Note: the PDK is modified. The flow below ran on ASAP7 with modified .lib files, in which the cells' delays, pin capacitances and power were randomly rescaled. The results are therefore not those of the original ASAP7. The other PDK files (.lef, .gds, wire RC) are unchanged.

==> src/rtl/rv_fmul_unit.sv <==
// Multi-cycle IEEE-754 binary32 multiplier with valid/ready handshakes on both sides.
// Define FMUL_RNE_ROUND_EN for round-to-nearest-even; otherwise results truncate toward zero.
module rv_fmul_unit #(
    parameter logic [31:0] CANON_NAN = 32'h7FC00000
) (
    input  logic        clk,
    input  logic        rstn,
    input  logic        in_valid,
    output logic        in_ready,
    input  logic [31:0] in_a,
    input  logic [31:0] in_b,
    output logic        out_valid,
    input  logic        out_ready,
    output logic [31:0] out_result,
    output logic [1:0]  out_flags
);
    localparam int unsigned WORD_W    = 32;
    localparam int unsigned SIG_W     = 24;
    localparam int unsigned PROD_W    = 48;
    localparam int unsigned EXP_W     = 10;
    localparam int unsigned CNT_W     = 5;
    localparam int unsigned MUL_STEPS = 24;
    localparam logic [CNT_W-1:0] LAST_STEP = CNT_W'(MUL_STEPS - 1);

    typedef enum logic [2:0] {IDLE, UNPACK, MUL, NORM, DONE} state_t;

    state_t                   state;
    logic [WORD_W-1:0]        a_q, b_q;
    logic                     sign_q;
    logic signed [EXP_W-1:0]  exp_q;
    logic [SIG_W-1:0]         ma_q;
    logic [PROD_W-1:0]        prod_q;
    logic [CNT_W-1:0]         cnt_q;
    logic                     spec_q;
    logic [WORD_W-1:0]        spec_res_q;
    logic [1:0]               spec_flags_q;

    // Operand classification and special-case result
    logic                     sign_c, a_nan_c, b_nan_c, a_inf_c, b_inf_c, a_zero_c, b_zero_c;
    logic signed [EXP_W-1:0]  exp_sum_c;
    logic                     spec_c;
    logic [WORD_W-1:0]        spec_res_c;
    logic [1:0]               spec_flags_c;

    always_comb begin
        sign_c       = a_q[31] ^ b_q[31];
        a_nan_c      = (a_q[30:23] == 8'hFF) && (a_q[22:0] != 23'd0);
        b_nan_c      = (b_q[30:23] == 8'hFF) && (b_q[22:0] != 23'd0);
        a_inf_c      = (a_q[30:23] == 8'hFF) && (a_q[22:0] == 23'd0);
        b_inf_c      = (b_q[30:23] == 8'hFF) && (b_q[22:0] == 23'd0);
        a_zero_c     = (a_q[30:23] == 8'h00);
        b_zero_c     = (b_q[30:23] == 8'h00);
        exp_sum_c    = $signed({2'b00, a_q[30:23]}) + $signed({2'b00, b_q[30:23]}) - 10'sd127;
        spec_c       = 1'b0;
        spec_res_c   = '0;
        spec_flags_c = 2'b00;
        if (a_nan_c || b_nan_c || (a_inf_c && b_zero_c) || (b_inf_c && a_zero_c)) begin
            spec_c       = 1'b1;
            spec_res_c   = CANON_NAN;
            spec_flags_c = 2'b10;
        end else if (a_inf_c || b_inf_c) begin
            spec_c     = 1'b1;
            spec_res_c = {sign_c, 8'hFF, 23'd0};
        end else if (a_zero_c || b_zero_c) begin
            spec_c     = 1'b1;
            spec_res_c = {sign_c, 31'd0};
        end
    end

    // One shift-add step: multiplier bit sits in prod_q[0], partial sum in the upper half
    logic [SIG_W:0] hi_sum_c;
    always_comb begin
        hi_sum_c = {1'b0, prod_q[47:24]} + (prod_q[0] ? {1'b0, ma_q} : 25'd0);
    end

    // Normalise, round, saturate
    logic [SIG_W-1:0]        mant_c;
    logic signed [EXP_W-1:0] exp_n_c, exp_r_c;
    logic                    inc_c;
    logic [SIG_W:0]          rnd_c;
    logic [22:0]             frac_c;
    logic [WORD_W-1:0]       norm_res_c;
    logic [1:0]              norm_flags_c;

    always_comb begin
        if (prod_q[47]) begin
            mant_c  = prod_q[47:24];
            exp_n_c = exp_q + 10'sd1;
        end else begin
            mant_c  = prod_q[46:23];
            exp_n_c = exp_q;
        end
        inc_c = 1'b0;
`ifdef FMUL_RNE_ROUND_EN
        if (prod_q[47])
            inc_c = prod_q[23] & ((|prod_q[22:0]) | prod_q[24]);
        else
            inc_c = prod_q[22] & ((|prod_q[21:0]) | prod_q[23]);
`endif
        rnd_c        = {1'b0, mant_c} + 25'(inc_c);
        frac_c       = rnd_c[24] ? rnd_c[23:1] : rnd_c[22:0];
        exp_r_c      = exp_n_c + $signed({9'd0, rnd_c[24]});
        norm_flags_c = 2'b00;
        if (exp_r_c >= 10'sd255) begin
            norm_res_c   = {sign_q, 8'hFF, 23'd0};
            norm_flags_c = 2'b01;
        end else if (exp_r_c <= 10'sd0) begin
            norm_res_c = {sign_q, 31'd0};
        end else begin
            norm_res_c = {sign_q, exp_r_c[7:0], frac_c};
        end
    end

    // Control FSM and datapath registers
    always_ff @(posedge clk or negedge rstn) begin
        if (!rstn) begin
            state        <= IDLE;
            in_ready     <= 1'b1;
            out_valid    <= 1'b0;
            out_result   <= '0;
            out_flags    <= 2'b00;
            a_q          <= '0;
            b_q          <= '0;
            sign_q       <= 1'b0;
            exp_q        <= '0;
            ma_q         <= '0;
            prod_q       <= '0;
            cnt_q        <= '0;
            spec_q       <= 1'b0;
            spec_res_q   <= '0;
            spec_flags_q <= 2'b00;
        end else begin
            case (state)
                IDLE: begin
                    if (in_valid) begin
                        a_q      <= in_a;
                        b_q      <= in_b;
                        in_ready <= 1'b0;
                        state    <= UNPACK;
                    end
                end
                UNPACK: begin
                    sign_q       <= sign_c;
                    exp_q        <= exp_sum_c;
                    ma_q         <= {1'b1, a_q[22:0]};
                    prod_q       <= {24'd0, 1'b1, b_q[22:0]};
                    cnt_q        <= '0;
                    spec_q       <= spec_c;
                    spec_res_q   <= spec_res_c;
                    spec_flags_q <= spec_flags_c;
                    state        <= spec_c ? NORM : MUL;
                end
                MUL: begin
                    prod_q <= {hi_sum_c, prod_q[23:1]};
                    if (cnt_q == LAST_STEP) begin
                        cnt_q <= '0;
                        state <= NORM;
                    end else begin
                        cnt_q <= cnt_q + 5'd1;
                    end
                end
                NORM: begin
                    out_result <= spec_q ? spec_res_q : norm_res_c;
                    out_flags  <= spec_q ? spec_flags_q : norm_flags_c;
                    out_valid  <= 1'b1;
                    state      <= DONE;
                end
                DONE: begin
                    if (out_ready) begin
                        out_valid <= 1'b0;
                        in_ready  <= 1'b1;
                        state     <= IDLE;
                    end
                end
                default: state <= IDLE;
            endcase
        end
    end
endmodule

==> config.mk <==
export PLATFORM = asap7
export DESIGN_NAME = rv_fmul_unit
export DESIGN_NICKNAME = d
export VERILOG_FILES = /design/src/rtl/rv_fmul_unit.sv
export SDC_FILE = /design/constraint.sdc
export NUM_CORES = 1
export LEC_CHECK = 0
export ABC_AREA = 1
export BC_NLDM_LIB_FILES = /design/modified/asap7sc7p5t_AO_RVT_FF_nldm_211120.lib /design/modified/asap7sc7p5t_INVBUF_RVT_FF_nldm_220122.lib /design/modified/asap7sc7p5t_OA_RVT_FF_nldm_211120.lib /design/modified/asap7sc7p5t_SIMPLE_RVT_FF_nldm_211120.lib /design/modified/asap7sc7p5t_SEQ_RVT_FF_nldm_220123.lib
export BUFFER_PORTS_ARGS = -buffer_cell BUFx2_ASAP7_75t_R
export CAP_MARGIN = 20
export CORE_MARGIN = 1.5
export CORE_UTILIZATION = 65
export CORNER = BC
export CTS_CLUSTER_SIZE = 28
export DETAILED_ROUTE_END_ITERATION = 16
export HOLD_SLACK_MARGIN = 12.0
export PLACE_DENSITY = 0.95
export SLEW_MARGIN = 25
export SYNTH_ARGS = -nofsm -noshare
export SYNTH_HDL_FRONTEND = slang
export SYNTH_SLANG_ARGS = --single-unit
==> constraint.sdc <==
# times in ps, capacitances in fF
create_clock -name clk -period 1030 [get_ports clk]
set_clock_uncertainty 10 [all_clocks]
set_input_delay 257.5 -clock clk [delete_from_list [all_inputs] [get_ports clk]]
set_output_delay 257.5 -clock clk [all_outputs]
set_load 2 [all_outputs]
==> asap7_excerpts/config.mk <==
# From asap7/config.mk (excerpt)
# A value set with ?= is a default, which the design's own settings replace.
export DONT_USE_CELLS          = *x1p*_ASAP7* *xp*_ASAP7*
export DONT_USE_CELLS          += SDF* ICG*
export IO_PLACER_H             ?= M4
export IO_PLACER_V             ?= M5
export MIN_ROUTING_LAYER       ?= M2
export MIN_CLK_ROUTING_LAYER   ?= M4
export MAX_ROUTING_LAYER       ?= M7
==> asap7_excerpts/tech.lef <==
# From asap7/lef/asap7_tech_1x_201209.lef (excerpt)
LAYER M1
  TYPE ROUTING ;
  DIRECTION VERTICAL ;
  PITCH 0.036 ;
  WIDTH 0.018 ;
END M1
LAYER M2
  TYPE ROUTING ;
  DIRECTION HORIZONTAL ;
  WIDTH 0.018 ;
  PITCH 0.045 0.036 ;
END M2
LAYER M3
  TYPE ROUTING ;
  DIRECTION VERTICAL ;
  PITCH 0.036 ;
  WIDTH 0.018 ;
END M3
LAYER M4
  TYPE ROUTING ;
  DIRECTION HORIZONTAL ;
  PITCH 0.048 ;
  WIDTH 0.024 ;
END M4
LAYER M5
  TYPE ROUTING ;
  DIRECTION VERTICAL ;
  PITCH 0.048 ;
  WIDTH 0.024 ;
END M5
LAYER M6
  TYPE ROUTING ;
  DIRECTION HORIZONTAL ;
  PITCH 0.064 ;
  WIDTH 0.032 ;
END M6
LAYER M7
  TYPE ROUTING ;
  DIRECTION VERTICAL ;
  PITCH 0.064 ;
  WIDTH 0.032 ;
  TYPE ROUTING ;
  DIRECTION VERTICAL ;
END M7
# From asap7/lef/asap7sc7p5t_28_R_1x_220121a.lef (excerpt)
SITE asap7sc7p5t
  CLASS CORE ;
  SIZE 0.054 BY 0.270 ;
END asap7sc7p5t
==> asap7_excerpts/setRC.tcl <==
# From asap7/setRC.tcl (excerpt)
# Resistance in kohm and capacitance in fF, per um of wire. Final timing uses extracted values instead.
set_layer_rc -layer M2 -resistance 4.62311E-02 -capacitance 1.84542E-01
set_layer_rc -layer M3 -resistance 3.63251E-02 -capacitance 1.53955E-01
set_layer_rc -layer M4 -resistance 2.03083E-02 -capacitance 1.89434E-01
set_layer_rc -layer M5 -resistance 1.93005E-02 -capacitance 1.71593E-01
set_layer_rc -layer M6 -resistance 1.18619E-02 -capacitance 1.76146E-01
set_layer_rc -layer M7 -resistance 1.25311E-02 -capacitance 1.47030E-01
set_wire_rc -signal -resistance 3.23151E-02 -capacitance 1.73323E-01
set_wire_rc -clock -resistance 5.13971E-02 -capacitance 1.44549E-01
==> asap7_excerpts/modified/cells.lib <==
/* modified .lib (not the original values) */
/* An excerpt, not the whole library; the values are the modified ones that the flow read. It holds,
   for a selection of cell families, the type with the most total area after synthesis. Some cells
   of the worst setup path after layout are included. Delay tables are given for some arcs of that
   path, cut to the rows and columns near its slews and loads. Where several tables fit an arc's
   edges, the slowest sets its delay; tables that set no delay on this path are left out. The other
   tables are samples, cut to their first index points. Units and nominal conditions, the same in
   each file, are given once. Other cells, attributes and tables are omitted. */
/* /design/modified/asap7sc7p5t_AO_RVT_FF_nldm_211120.lib (modified) */
library (asap7sc7p5t_AO_RVT_FF_nldm_211120) {
  delay_model : table_lookup;
  capacitive_load_unit (1,ff);
  leakage_power_unit : "1pW";
  time_unit : "1ps";
  voltage_unit : "1V";
  nom_voltage : 0.77;
  lu_table_template (delay_template_7x7_x1) {
    variable_1 : input_net_transition;
    variable_2 : total_output_net_capacitance;
  }
  cell (AO21x1_ASAP7_75t_R) {
    area : 0.08748;
    leakage_power () {
      value : 141.066;
    }
    pin (Y) {
      direction : output;
      function : "(A1 * A2) + (B)";
      max_capacitance : 46.08;
      timing () {
        related_pin : "A1";
        timing_sense : positive_unate;
        timing_type : combinational;
        cell_fall (delay_template_7x7_x1) {
          index_1 ("20, 40");
          index_2 ("0.72, 1.44, 2.88");
          values ( \
            "30.3602, 33.9472, 40.133", \
            "37.2199, 40.8876, 47.2509" \
          );
        }
      }
    }
    pin (A1) {
      direction : input;
      capacitance : 0.713009;
    }
    pin (A2) {
      direction : input;
      capacitance : 0.729299;
    }
    pin (B) {
      direction : input;
      capacitance : 0.729632;
    }
  }
}
/* /design/modified/asap7sc7p5t_INVBUF_RVT_FF_nldm_220122.lib (modified) */
library (asap7sc7p5t_INVBUF_RVT_FF_nldm_211120) {
  lu_table_template (delay_template_7x7_x1) {
    variable_1 : input_net_transition;
    variable_2 : total_output_net_capacitance;
  }
  power_lut_template (power_template_7x7_x1) {
    variable_1 : input_transition_time;
    variable_2 : total_output_net_capacitance;
  }
  cell (BUFx2_ASAP7_75t_R) {
    area : 0.0729;
    leakage_power () {
      value : 153.082;
    }
    pin (Y) {
      direction : output;
      function : "A";
      max_capacitance : 92.16;
      timing () {
        related_pin : "A";
        timing_sense : positive_unate;
        timing_type : combinational;
        cell_rise (delay_template_7x7_x1) {
          index_1 ("5, 10");
          index_2 ("1.44, 2.88, 5.76");
          values ( \
            "15.3996, 18.175, 23.0963", \
            "17.25, 20.0183, 24.9426" \
          );
        }
      }
    }
    pin (A) {
      direction : input;
      capacitance : 0.738614;
    }
  }
  cell (INVx1_ASAP7_75t_R) {
    area : 0.04374;
    leakage_power () {
      value : 52.8382;
    }
    pin (Y) {
      direction : output;
      function : "!A";
      max_capacitance : 46.08;
      timing () {
        related_pin : "A";
        timing_sense : negative_unate;
        timing_type : combinational;
        cell_fall (delay_template_7x7_x1) {
          index_1 ("20, 40, 80, 160, 320");
          index_2 ("0.72, 1.44, 2.88, 5.76, 11.52");
          values ( \
            "10.7156, 14.6307, 20.6768, 30.5988, 49.587", \
            "13.4655, 18.744, 26.9198, 39.2399, 58.9059", \
            "16.7128, 23.796, 34.5902, 51.3027, 76.3704", \
            "20.2231, 29.6711, 44.1546, 66.0149, 99.9913", \
            "22.9913, 35.6468, 55.079, 84.9358, 130.396" \
          );
        }
      }
      internal_power () {
        related_pin : "A";
        rise_power (power_template_7x7_x1) {
          index_1 ("5, 10, 20");
          index_2 ("0.72, 1.44");
          values ( \
            "0.248221, 0.255645", \
            "0.238994, 0.243462", \
            "0.242217, 0.243963" \
          );
        }
      }
    }
    pin (A) {
      direction : input;
      capacitance : 0.758925;
    }
  }
}
/* /design/modified/asap7sc7p5t_OA_RVT_FF_nldm_211120.lib (modified) */
library (asap7sc7p5t_OA_RVT_FF_nldm_211120) {
  lu_table_template (delay_template_7x7_x1) {
    variable_1 : input_net_transition;
    variable_2 : total_output_net_capacitance;
  }
  cell (OAI21x1_ASAP7_75t_R) {
    area : 0.11664;
    leakage_power () {
      value : 115.384;
    }
    pin (Y) {
      direction : output;
      function : "(!A1 * !A2) + (!B)";
      max_capacitance : 46.08;
      timing () {
        related_pin : "A2";
        timing_sense : negative_unate;
        timing_type : combinational;
        cell_rise (delay_template_7x7_x1) {
          index_1 ("10, 20, 40, 80");
          index_2 ("1.44, 2.88");
          values ( \
            "15.9452, 21.4733", \
            "19.0687, 25.0451", \
            "23.73, 30.6545", \
            "30.572, 39.1153" \
          );
        }
      }
    }
    pin (A1) {
      direction : input;
      capacitance : 1.21443;
    }
    pin (A2) {
      direction : input;
      capacitance : 1.05734;
    }
    pin (B) {
      direction : input;
      capacitance : 1.35131;
    }
  }
}
/* /design/modified/asap7sc7p5t_SIMPLE_RVT_FF_nldm_211120.lib (modified) */
library (asap7sc7p5t_SIMPLE_RVT_FF_nldm_250407) {
  lu_table_template (delay_template_7x7) {
    variable_1 : input_net_transition;
    variable_2 : total_output_net_capacitance;
  }
  power_lut_template (power_template_7x7) {
    variable_1 : input_transition_time;
    variable_2 : total_output_net_capacitance;
  }
  cell (AND2x2_ASAP7_75t_R) {
    area : 0.08748;
    cell_leakage_power : 251.321;
    leakage_power () {
      value : 251.321;
    }
    pin (Y) {
      direction : output;
      function : "(A * B)";
      max_capacitance : 92.16;
      timing () {
        related_pin : "B";
        timing_sense : positive_unate;
        timing_type : combinational;
        cell_fall (delay_template_7x7) {
          index_1 ("20, 40");
          index_2 ("1.44, 2.88");
          values ( \
            "32.4714, 36.326", \
            "40.7927, 44.8911" \
          );
        }
      }
    }
    pin (A) {
      direction : input;
      capacitance : 0.672977;
    }
    pin (B) {
      direction : input;
      capacitance : 0.686643;
    }
  }
  cell (FAx1_ASAP7_75t_R) {
    area : 0.20412;
    cell_leakage_power : 286.497;
    leakage_power () {
      value : 286.497;
    }
    pin (CON) {
      direction : output;
      function : "(!A * !B) + (!A * !CI) + (!B * !CI)";
      max_capacitance : 46.08;
      timing () {
        related_pin : "CI";
        timing_sense : negative_unate;
        timing_type : combinational;
        when : "(A * !B)";
        cell_fall (delay_template_7x7) {
          index_1 ("20, 40");
          index_2 ("0.72, 1.44, 2.88");
          values ( \
            "26.2403, 31.6451, 41.8945", \
            "32.9291, 40.0538, 52.101" \
          );
        }
      }
    }
    pin (SN) {
      direction : output;
      function : "(A * B * !CI) + (A * !B * CI) + (!A * B * CI) + (!A * !B * !CI)";
      max_capacitance : 46.08;
    }
    pin (A) {
      direction : input;
      capacitance : 2.26804;
    }
    pin (B) {
      direction : input;
      capacitance : 2.4886;
    }
    pin (CI) {
      direction : input;
      capacitance : 1.83293;
    }
  }
  cell (NAND2x1_ASAP7_75t_R) {
    area : 0.08748;
    cell_leakage_power : 127.06;
    leakage_power () {
      value : 127.06;
    }
    pin (Y) {
      direction : output;
      function : "(!A) + (!B)";
      max_capacitance : 46.08;
      timing () {
        related_pin : "A";
        timing_sense : negative_unate;
        timing_type : combinational;
        cell_rise (delay_template_7x7) {
          index_1 ("5, 10, 20");
          index_2 ("0.72, 1.44, 2.88");
          values ( \
            "8.76308, 11.0256, 15.4237", \
            "10.6152, 12.8913, 17.3193", \
            "13.8926, 16.6007, 21.2033" \
          );
        }
      }
      internal_power () {
        related_pin : "B";
        rise_power (power_template_7x7) {
          index_1 ("5, 10");
          index_2 ("0.72, 1.44");
          values ( \
            "0.292661, 0.319973", \
            "0.266924, 0.29062" \
          );
        }
      }
    }
    pin (A) {
      direction : input;
      capacitance : 1.4782;
    }
    pin (B) {
      direction : input;
      capacitance : 1.48035;
    }
  }
  cell (NOR2x1_ASAP7_75t_R) {
    area : 0.08748;
    cell_leakage_power : 61.9284;
    leakage_power () {
      value : 61.9284;
    }
    pin (Y) {
      direction : output;
      function : "(!A * !B)";
      max_capacitance : 46.08;
      timing () {
        related_pin : "A";
        timing_sense : negative_unate;
        timing_type : combinational;
        cell_rise (delay_template_7x7) {
          index_1 ("5, 10");
          index_2 ("0.72, 1.44");
          values ( \
            "11.189, 14.3042", \
            "13.1988, 16.4134" \
          );
        }
      }
    }
    pin (A) {
      direction : input;
      capacitance : 1.45985;
    }
    pin (B) {
      direction : input;
      capacitance : 1.47961;
    }
  }
  cell (OR3x1_ASAP7_75t_R) {
    area : 0.08748;
    cell_leakage_power : 202.403;
    leakage_power () {
      value : 202.403;
    }
    pin (Y) {
      direction : output;
      function : "(A) + (B) + (C)";
      max_capacitance : 46.08;
      timing () {
        related_pin : "A";
        timing_sense : positive_unate;
        timing_type : combinational;
        cell_rise (delay_template_7x7) {
          index_1 ("5, 10");
          index_2 ("0.72, 1.44");
          values ( \
            "16.576, 20.0297", \
            "18.9111, 22.3692" \
          );
        }
      }
    }
    pin (A) {
      direction : input;
      capacitance : 0.797508;
    }
    pin (B) {
      direction : input;
      capacitance : 0.748088;
    }
    pin (C) {
      direction : input;
      capacitance : 0.788447;
    }
  }
  cell (TIEHIx1_ASAP7_75t_R) {
    area : 0.04374;
    cell_leakage_power : 1.91996;
    leakage_power () {
      value : 1.91996;
    }
    pin (H) {
      direction : output;
      function : "1";
    }
  }
  cell (XOR2x2_ASAP7_75t_R) {
    area : 0.16038;
    cell_leakage_power : 280.742;
    leakage_power () {
      value : 280.742;
    }
    pin (Y) {
      direction : output;
      function : "(A * !B) + (!A * B)";
      max_capacitance : 92.16;
      timing () {
        related_pin : "A";
        timing_sense : non_unate;
        timing_type : combinational;
        cell_rise (delay_template_7x7) {
          index_1 ("5, 10, 20");
          index_2 ("1.44, 2.88");
          values ( \
            "34.0328, 37.8417", \
            "36.1946, 40.0096", \
            "39.9543, 43.7725" \
          );
        }
      }
    }
    pin (A) {
      direction : input;
      capacitance : 1.04562;
    }
    pin (B) {
      direction : input;
      capacitance : 1.13583;
    }
  }
}
/* /design/modified/asap7sc7p5t_SEQ_RVT_FF_nldm_220123.lib (modified) */
library (asap7sc7p5t_SEQ_RVT_FF_nldm_220123) {
  lu_table_template (delay_template_7x7) {
    variable_1 : input_net_transition;
    variable_2 : total_output_net_capacitance;
  }
  power_lut_template (passive_power_template_7x1) {
    variable_1 : input_transition_time;
  }
  cell (DFFASRHQNx1_ASAP7_75t_R) {
    area : 0.37908;
    leakage_power () {
      value : 499.558;
    }
    pin (QN) {
      direction : output;
      function : "IQN";
      max_capacitance : 46.08;
      timing () {
        related_pin : "CLK";
        timing_sense : non_unate;
        timing_type : rising_edge;
        cell_rise (delay_template_7x7) {
          index_1 ("5, 10, 20");
          index_2 ("1.44, 2.88, 5.76");
          values ( \
            "70.0231, 80.1083, 96.8513", \
            "72.6617, 82.7518, 99.4913", \
            "77.3469, 87.4361, 104.181" \
          );
        }
      }
    }
    pin (CLK) {
      direction : input;
      capacitance : 0.548436;
      internal_power () {
        when : "(!D * !RESETN * !SETN * !QN)";
        rise_power (passive_power_template_7x1) {
          index_1 ("5, 10, 20");
          values ( \
            "0.317775, 0.313177, 0.308723" \
          );
        }
      }
    }
    pin (D) {
      direction : input;
      capacitance : 0.679538;
    }
    pin (RESETN) {
      direction : input;
      capacitance : 0.875171;
    }
    pin (SETN) {
      direction : input;
      capacitance : 1.26926;
    }
    ff (IQN,IQNN) {
      clear : "!SETN";
      clocked_on : "CLK";
      next_state : "!D";
      preset : "!RESETN";
    }
  }
}
# results with the modified .lib
Yosys cells after proc, flatten, opt, wreduce, memory -nomap -nowiden
Cells that the tools add are included.
{"block": "totals", "register_bits": 226}
{"block": "op_classes", "addsub": 5, "n_reduce_logical": 25, "order_cmp": 2, "n_eq_ne": 10, "bitwise": 1, "n_mux": 28}
{"op": "2-to-1 mux 32 bit", "count": 4}
{"op": "case mux 48 bit (2 select lines)", "count": 1}
{"op": "2-to-1 mux 31 bit", "count": 2}
{"op": "logical NOT 23 bit", "count": 2}
{"op": "nonzero test 23 bit", "count": 2}
{"op": "adder 24 x 24 -> 25 bit", "count": 1}
{"op": "2-to-1 mux 24 bit", "count": 1}
{"op": "2-to-1 mux 23 bit", "count": 1}
{"op": "== test 8 bit (second input constant)", "count": 2}
{"op": "logical NOT 8 bit", "count": 2}
{"op": "case mux 3 bit (5 select lines)", "count": 1}
{"op": "adder 10 x 2 -> 10 bit (second input constant)", "count": 1}
{"op": "greater-or-equal comparator 10 x 9 -> 1 bit (second input constant)", "count": 1}
{"op": "<= comparator 10 x 1 -> 1 bit (second input constant)", "count": 1}
{"op": "2-to-1 mux 10 bit", "count": 1}
{"op": "case mux 5 bit (2 select lines)", "count": 1}
{"op": "subtractor 9 x 7 -> 10 bit (second input constant)", "count": 1}
{"op": "adder 8 x 8 -> 9 bit", "count": 1}
{"op": "2-to-1 mux 3 bit", "count": 3}
{"op": "2-to-1 mux 1 bit", "count": 8}
{"op": "== test 3 x 2 -> 1 bit (second input constant)", "count": 2}
{"op": "logical AND 1 bit", "count": 6}
{"op": "!= test 2 bit (second input constant)", "count": 3}
{"op": "AND reduction 3 bit", "count": 2}
{"op": "12 further kinds", "count": 21}

Logic depth before layout (Yosys ltp)
{"block": "depth", "ltp_word": 8, "mapped_depth": 17, "ltp_nobuf": 15}

Worst setup path after synthesis
Ideal clock, no wire load.
{"block": "synth_timing", "kind": "flip-flop to flip-flop", "start": "register a_q[23]", "end": "register exp_q[8]", "path_stages_with_launch": 15, "path_slack_ps": 499.4, "t_arrival_ps": 494.6, "synth_period_minus_slack_ps": 530.6, "setup_time_ps": 26.0, "path_cell_list": "DFFASRHQNx1 -> NAND2x1 -> FAx1 -> INVx1 -> AND2x2 -> FAx1 -> INVx1 -> AO21x1 -> INVx1 -> AO21x1 -> FAx1 -> AO21x1 -> OAI21x1 -> AO21x1 -> OA21x2"}
{"block": "synth_via", "elab_chain_len": 2}
{"item": "start: declaration", "line": "28", "text": "logic [WORD_W-1:0] a_q, b_q;"}
{"item": "start signal: assignment", "line": "136", "text": "a_q <= in_a;"}
{"item": "adder 8 x 8 -> 9 bit", "line": "53", "text": "exp_sum_c = $signed({2'b00, a_q[30:23]}) + $signed({2'b00, b_q[30:23]}) - 10'sd127;"}
{"item": "subtractor 9 x 7 -> 10 bit", "line": "53"}
{"item": "end signal: assignment", "line": "144", "text": "exp_q <= exp_sum_c;"}
{"item": "end: declaration", "line": "30", "text": "logic signed [EXP_W-1:0] exp_q;"}
No other way between the ends.
A chain may end at the register's enable or synchronous reset.

Final worst setup path
{"block": "layout_timing", "start": "register b_q[24]", "end": "register exp_q[8]"}
{"block": "layout_via", "elab_chain_len": 2}
{"item": "start: declaration", "line": "28"}
{"item": "start signal: assignment", "line": "137", "text": "b_q <= in_b;"}
{"item": "adder 8 x 8 -> 9 bit", "line": "53"}
{"item": "subtractor 9 x 7 -> 10 bit", "line": "53"}
No other way between the ends.

Cells and area after synthesis, for the excerpt's cell types
{"cell": "DFFASRHQNx1", "count": 195, "area_um2": 73.921}
{"cell": "NAND2x1", "count": 168, "area_um2": 14.697}
{"cell": "INVx1", "count": 252, "area_um2": 11.022}
{"cell": "AO21x1", "count": 117, "area_um2": 10.235}
{"cell": "OAI21x1", "count": 87, "area_um2": 10.148}
{"cell": "NOR2x1", "count": 83, "area_um2": 7.261}
{"cell": "AND2x2", "count": 73, "area_um2": 6.386}
{"cell": "XOR2x2", "count": 28, "area_um2": 4.491}
{"cell": "BUFx2", "count": 45, "area_um2": 3.280}
{"cell": "OR3x1", "count": 17, "area_um2": 1.487}
{"cell": "FAx1", "count": 6, "area_um2": 1.225}
{"cell": "TIEHIx1", "count": 1, "area_um2": 0.044}
{"cell": "other types (29)", "count": 257, "area_um2": 31.989}
{"cell": "total", "count": 1329, "area_um2": 176.185}

Slew, load and delay along the final worst setup path
Extracted parasitics: loads include the wires, and delays are computed at the effective capacitance, not at the whole load.
{"block": "layout_launch", "kind": "flip-flop to flip-flop", "launch_clk_at_ps": 87.8}
{"cell": "DFFASRHQNx1", "arc": "CLK to QN", "edge_in_out": "rise to rise", "input_wire_delay_ps": 0.0, "input_slew_ps": 19.1, "fanout": 3, "load_cap_fF": 3.35, "cell_delay_ps": 89.5}
{"cell": "INVx1", "arc": "A to Y", "edge_in_out": "rise to fall", "input_wire_delay_ps": 0.6, "input_slew_ps": 53.1, "fanout": 2, "load_cap_fF": 3.87, "cell_delay_ps": 33.9}
{"cell": "FAx1", "arc": "B to CON", "edge_in_out": "fall to rise", "input_wire_delay_ps": 0.5, "input_slew_ps": 45.6, "fanout": 1, "load_cap_fF": 1.19, "cell_delay_ps": 48.9}
{"cell": "INVx1", "arc": "A to Y", "edge_in_out": "rise to fall", "input_wire_delay_ps": 0.1, "input_slew_ps": 60.9, "fanout": 2, "load_cap_fF": 2.53, "cell_delay_ps": 28.5}
{"cell": "AND2x2", "arc": "B to Y", "edge_in_out": "fall to fall", "input_wire_delay_ps": 0.2, "input_slew_ps": 37.3, "fanout": 2, "load_cap_fF": 2.78, "cell_delay_ps": 43.4}
{"cell": "FAx1", "arc": "CI to CON", "edge_in_out": "fall to rise", "input_wire_delay_ps": 0.2, "input_slew_ps": 19.6, "fanout": 3, "load_cap_fF": 4.24, "cell_delay_ps": 62.2}
{"cell": "INVx1", "arc": "A to Y", "edge_in_out": "rise to fall", "input_wire_delay_ps": 0.5, "input_slew_ps": 114.7, "fanout": 1, "load_cap_fF": 0.90, "cell_delay_ps": 20.2}
{"cell": "AO21x1", "arc": "A1 to Y", "edge_in_out": "fall to fall", "input_wire_delay_ps": 0.1, "input_slew_ps": 31.0, "fanout": 1, "load_cap_fF": 1.25, "cell_delay_ps": 36.8}
{"cell": "INVx1", "arc": "A to Y", "edge_in_out": "fall to rise", "input_wire_delay_ps": 0.2, "input_slew_ps": 17.3, "fanout": 1, "load_cap_fF": 1.24, "cell_delay_ps": 14.4}
{"cell": "AO21x1", "arc": "A1 to Y", "edge_in_out": "rise to rise", "input_wire_delay_ps": 0.2, "input_slew_ps": 17.5, "fanout": 1, "load_cap_fF": 2.00, "cell_delay_ps": 29.5}
{"cell": "FAx1", "arc": "CI to CON", "edge_in_out": "rise to fall", "input_wire_delay_ps": 0.2, "input_slew_ps": 25.3, "fanout": 2, "load_cap_fF": 2.03, "cell_delay_ps": 38.2}
{"cell": "AO21x1", "arc": "B to Y", "edge_in_out": "fall to fall", "input_wire_delay_ps": 0.1, "input_slew_ps": 52.6, "fanout": 2, "load_cap_fF": 2.04, "cell_delay_ps": 43.8}
{"cell": "OAI21x1", "arc": "A2 to Y", "edge_in_out": "fall to rise", "input_wire_delay_ps": 0.1, "input_slew_ps": 23.7, "fanout": 2, "load_cap_fF": 2.55, "cell_delay_ps": 24.6}
{"cell": "AO21x1", "arc": "B to Y", "edge_in_out": "rise to rise", "input_wire_delay_ps": 0.1, "input_slew_ps": 49.2, "fanout": 1, "load_cap_fF": 1.72, "cell_delay_ps": 33.4}
{"cell": "OA21x2", "arc": "B to Y", "edge_in_out": "rise to rise", "input_wire_delay_ps": 0.3, "input_slew_ps": 23.8, "fanout": 1, "load_cap_fF": 0.84, "cell_delay_ps": 27.4}
{"block": "layout_capture", "t_arrival_ps": 665.9, "t_required_ps": 1083.2, "path_slack_ps": 417.3}

# results with the modified .lib
==> results.py <==
metrics = {
    "routing": {
        "drc": 0,
        "wl_per_cell_um": 2.08,
        "m2_length_mm": 1.18,
        "drt_iter0_markers": 367,
        "viasPerCell": 7.18,
        "vias": 12400,
        "wl_m4_um": 554,
        "drt-total-wl_mm": 3.61,
        "wl_m3_mm": 1.77,
        "antenna_left": 0,
        "drt-pass1-iter-count": 6,
    },
    "layout": {
        "area_delta_synth_final_pct": 13.0,
        "register_area_sq_um": 73.9,
        "final_nets": 1676,
        "drive_gt1_share_pct": 21.6,
        "multi_input_area_sq_um": 86.1,
        "layoutNonFillerInstCount": 1734,
        "antennaDiodeCount": 0,
        "n_fill_cell": 1147,
    },
    "clock_tree": {
        "cts-resized-gates": 0,
        "ctsHoldBuffers": 0,
        "cts_buffers": 17,
        "cts.sinks": 195,
        "cts_tree": "done",
        "clockRootBuffer": "BUFx4",
        "path_clk_slew_ps": 22,
        "post_cts.repair.setup_buffers": 0,
        "cts_htree_levels": 4,
        "clockBufferDepth": 2,
        "insertion_delay_ps": 89,
    },
    "sta": {
        "slew_violations": 0,
        "slew_headroom_pct": 26.6,
        "setup_viol": 0,
        "fin_tns_setup_ps": 0,
        "period_share_pct": 59.5,
        "hold_viol": 0,
        "maxClockFrequency_mhz": 1630,
        "finalCriticalPeriod_ps": 613,
        "worst_slew_pin_slew_ps": 235,
        "rsz0062_at_grt": "false",
    },
    "pwr": {
        "power_density_nw_per_um2": 9250,
        "max-vdd-ir-drop_mv": 4.54,
        "power_leakage_nw": 193,
    },
    "worst_setup_path": {
        "worstPathArrival_ps": 666,
        "reg2reg_depth": 14,
        "crit_chain": "INVx1 -> FAx1 -> INVx1 -> AND2x2 -> FAx1 -> INVx1 -> AO21x1 -> INVx1 -> AO21x1 -> FAx1 -> AO21x1 -> OAI21x1 -> AO21x1 -> OA21x2",
        "rr_startpoint": "b_q[24]",
        "start_kind": "register",
        "r2r_slack_ps": 417,
        "crit_path_end_kind": "register",
        "slowest_stage": "DFFASRHQNx1",
        "critical_path.max_stage_delay_ps": 90,
        "worstSetupPathType": "register to register",
        "critical_path_required_ps": 1083,
        "r2r-end": "exp_q[8]",
        "cp.buffers_inverters": 4,
        "path_max_fanout": 3,
        "path_delay_family": "compound AO/OA/AOI/OAI gates",
    },
    "placed_design": {
        "placed_cells": 1700,
        "hpwl_mm": 2.55,
        "place_congestion": 0.544,
        "port_buffers": 103,
    },
    "floorplan": {
        "die_w_um": 19.5,
        "die_h_um": 19.5,
        "initial_core_util_pct": 66.3,
        "die-area_sq_um": 379,
        "core_area_sq_um": 266,
        "io_pins": 104,
        "num_rows": 60,
    },
    "synthesis": {
        "synth_flop_cell": "DFFASRHQNx1",
        "synth_top_area_share_pct": 42.0,
        "synth-seq-area-share_pct": 42.0,
        "synthTopCellsByCount": "INVx1, DFFASRHQNx1, NAND2x1",
        "async_flop_share_pct": 100,
        "synth.distinct_cells": 41,
        "yosys_warnings": 1,
        "netlist_area_sq_um": 176,
        "avgSynthCellArea_sq_um": 0.133,
        "yosys-top-cells-area": "DFFASRHQNx1, NAND2x1, INVx1",
        "yosys.area.top_type": "DFFASRHQNx1",
        "ys_seq_elements": 195,
        "synth_cells": 1329,
        "yosysMostFrequentCell": "INVx1",
    },
    "run_status": {
        "status": "complete, no violations",
    },
    "global_route": {
        "overflow": 0,
        "track_usage_pct": 11.1,
        "grt_max_degree": 115,
        "first_global_vias": 11100,
        "grt_pass1_wl_mm": 5.64,
    },
    "min_path": {
        "min_to": "out_valid",
        "min-delay-start": "out_valid",
        "whs_path_depth": 1,
        "worstHoldPathType": "register to register",
    },
    "job": {
        "maxCapViolCount": 0,
    },
}
-- state kept, by name (all words and copies together), names as in the netlist --
register	cells
out_valid	1
ma_q	24
out_result	32
out_flags	2
cnt_q	5
b_q	32
spec_q	1
spec_res_q	3
in_ready	1
prod_q	48
state	3
a_q	32
sign_q	1
exp_q	10
-- cell families (layout without fill, tap and decap cells) --
family                   after synthesis  after routing  synth area share [%]
AO/OA/AOI/OAI                        349            349                  21.6
XOR/XNOR                              40             40                  3.65
flip-flops                           195            195                  42.0
AND/OR/NAND/NOR                      423            423                  22.8
other                                  1            195                0.0248
adder cells (fa/ha/maj)                7              7                 0.770
buffers and inverters                314            405                  9.22
-- area by class of cell --
type | instances | share of cell area, %
multi-input cells | 819 | 43.2
flip-flops and latches | 195 | 37.1
inverters | 259 | 5.84
repair buffers | 115 | 4.61
tie cells | 195 | 4.28
clock buffers | 21 | 2.21
well taps | 120 | 1.76
clock inverters | 10 | 0.959
-- worst max-delay path by stage --
stage,from,to,depth (start not counted)
2_1_floorplan,a_q[23],exp_q[8],14
3_3_place_gp,in_valid,a_q[19],8
3_5_place_dp,in_valid,a_q[19],8
4_1_cts,state[1],prod_q[31],6
5_1_grt,b_q[24],exp_q[8],14
6_report,b_q[24],exp_q[8],14
-- routing by layer --
| metal | GRT usage (%) | vias up | part of all wire [%] |
|---|---|---|---|
| M1 | - | 4573 | - |
| M2 | 27.8 | 6589 | 33 |
| M3 | 22.0 | 1172 | 49 |
| M4 | 2.57 | 107 | 15 |
| M5 | 2.34 | 2 | 2.6 |
| M6 | 0 | 0 | 0 |
| M7 | 0 | - | 0 |
-- stage by stage --
step	hold slack (ps)	worst slack, ps	cell area, sq um	power [mW]	utilization (%)
2_1_floorplan	55.4	499	185	1.46	-
3_3_place_gp	57.5	392	192	1.56	72.2
3_5_place_dp	58.5	388	192	1.58	72.2
4_1_cts	58.9	392	198	1.83	74.6
5_1_grt	61.2	408	199	1.89	74.9
6_report	58.3	417	199	1.84	74.9
-- report_power, final --
part	total (mW)	switching (mW)	internal, mW
clock network	0.243	0.127	0.116
registers	0.568	0.145	0.423
logic	1.03	0.569	0.463
total	1.84	0.841	1.00
-- worst reg2reg max path: cells and delay by family (launching register included) --
| family | cells | stage delay (ps) |
|---|---|---|
| AND/OR/NAND/NOR | 1 | 44 |
| AO/OA/AOI/OAI | 6 | 196 |
| adder cells (fa/ha/maj) | 3 | 150 |
| flip-flops | 1 | 90 |
| buffers and inverters | 4 | 98 |
-- cells in the final DEF (no fill, tap or decap), drive strengths merged, types with 11 or more instances in the layout --
| master | n |
|---|---|
| AND2 | 73 |
| AND3 | 13 |
| AND4 | 21 |
| AO21 | 117 |
| AO221 | 23 |
| AOI21 | 27 |
| BUF | 136 |
| DFFASRHQN | 195 |
| INV | 265 |
| NAND2 | 175 |
| NAND3 | 21 |
| NOR2 | 90 |
| OA21 | 54 |
| OAI21 | 87 |
| OAI22 | 30 |
| OR3 | 18 |
| TIEHI | 195 |
| XNOR2 | 11 |
| XOR2 | 29 |
Note: power is estimated with default switching activity, not from simulation.
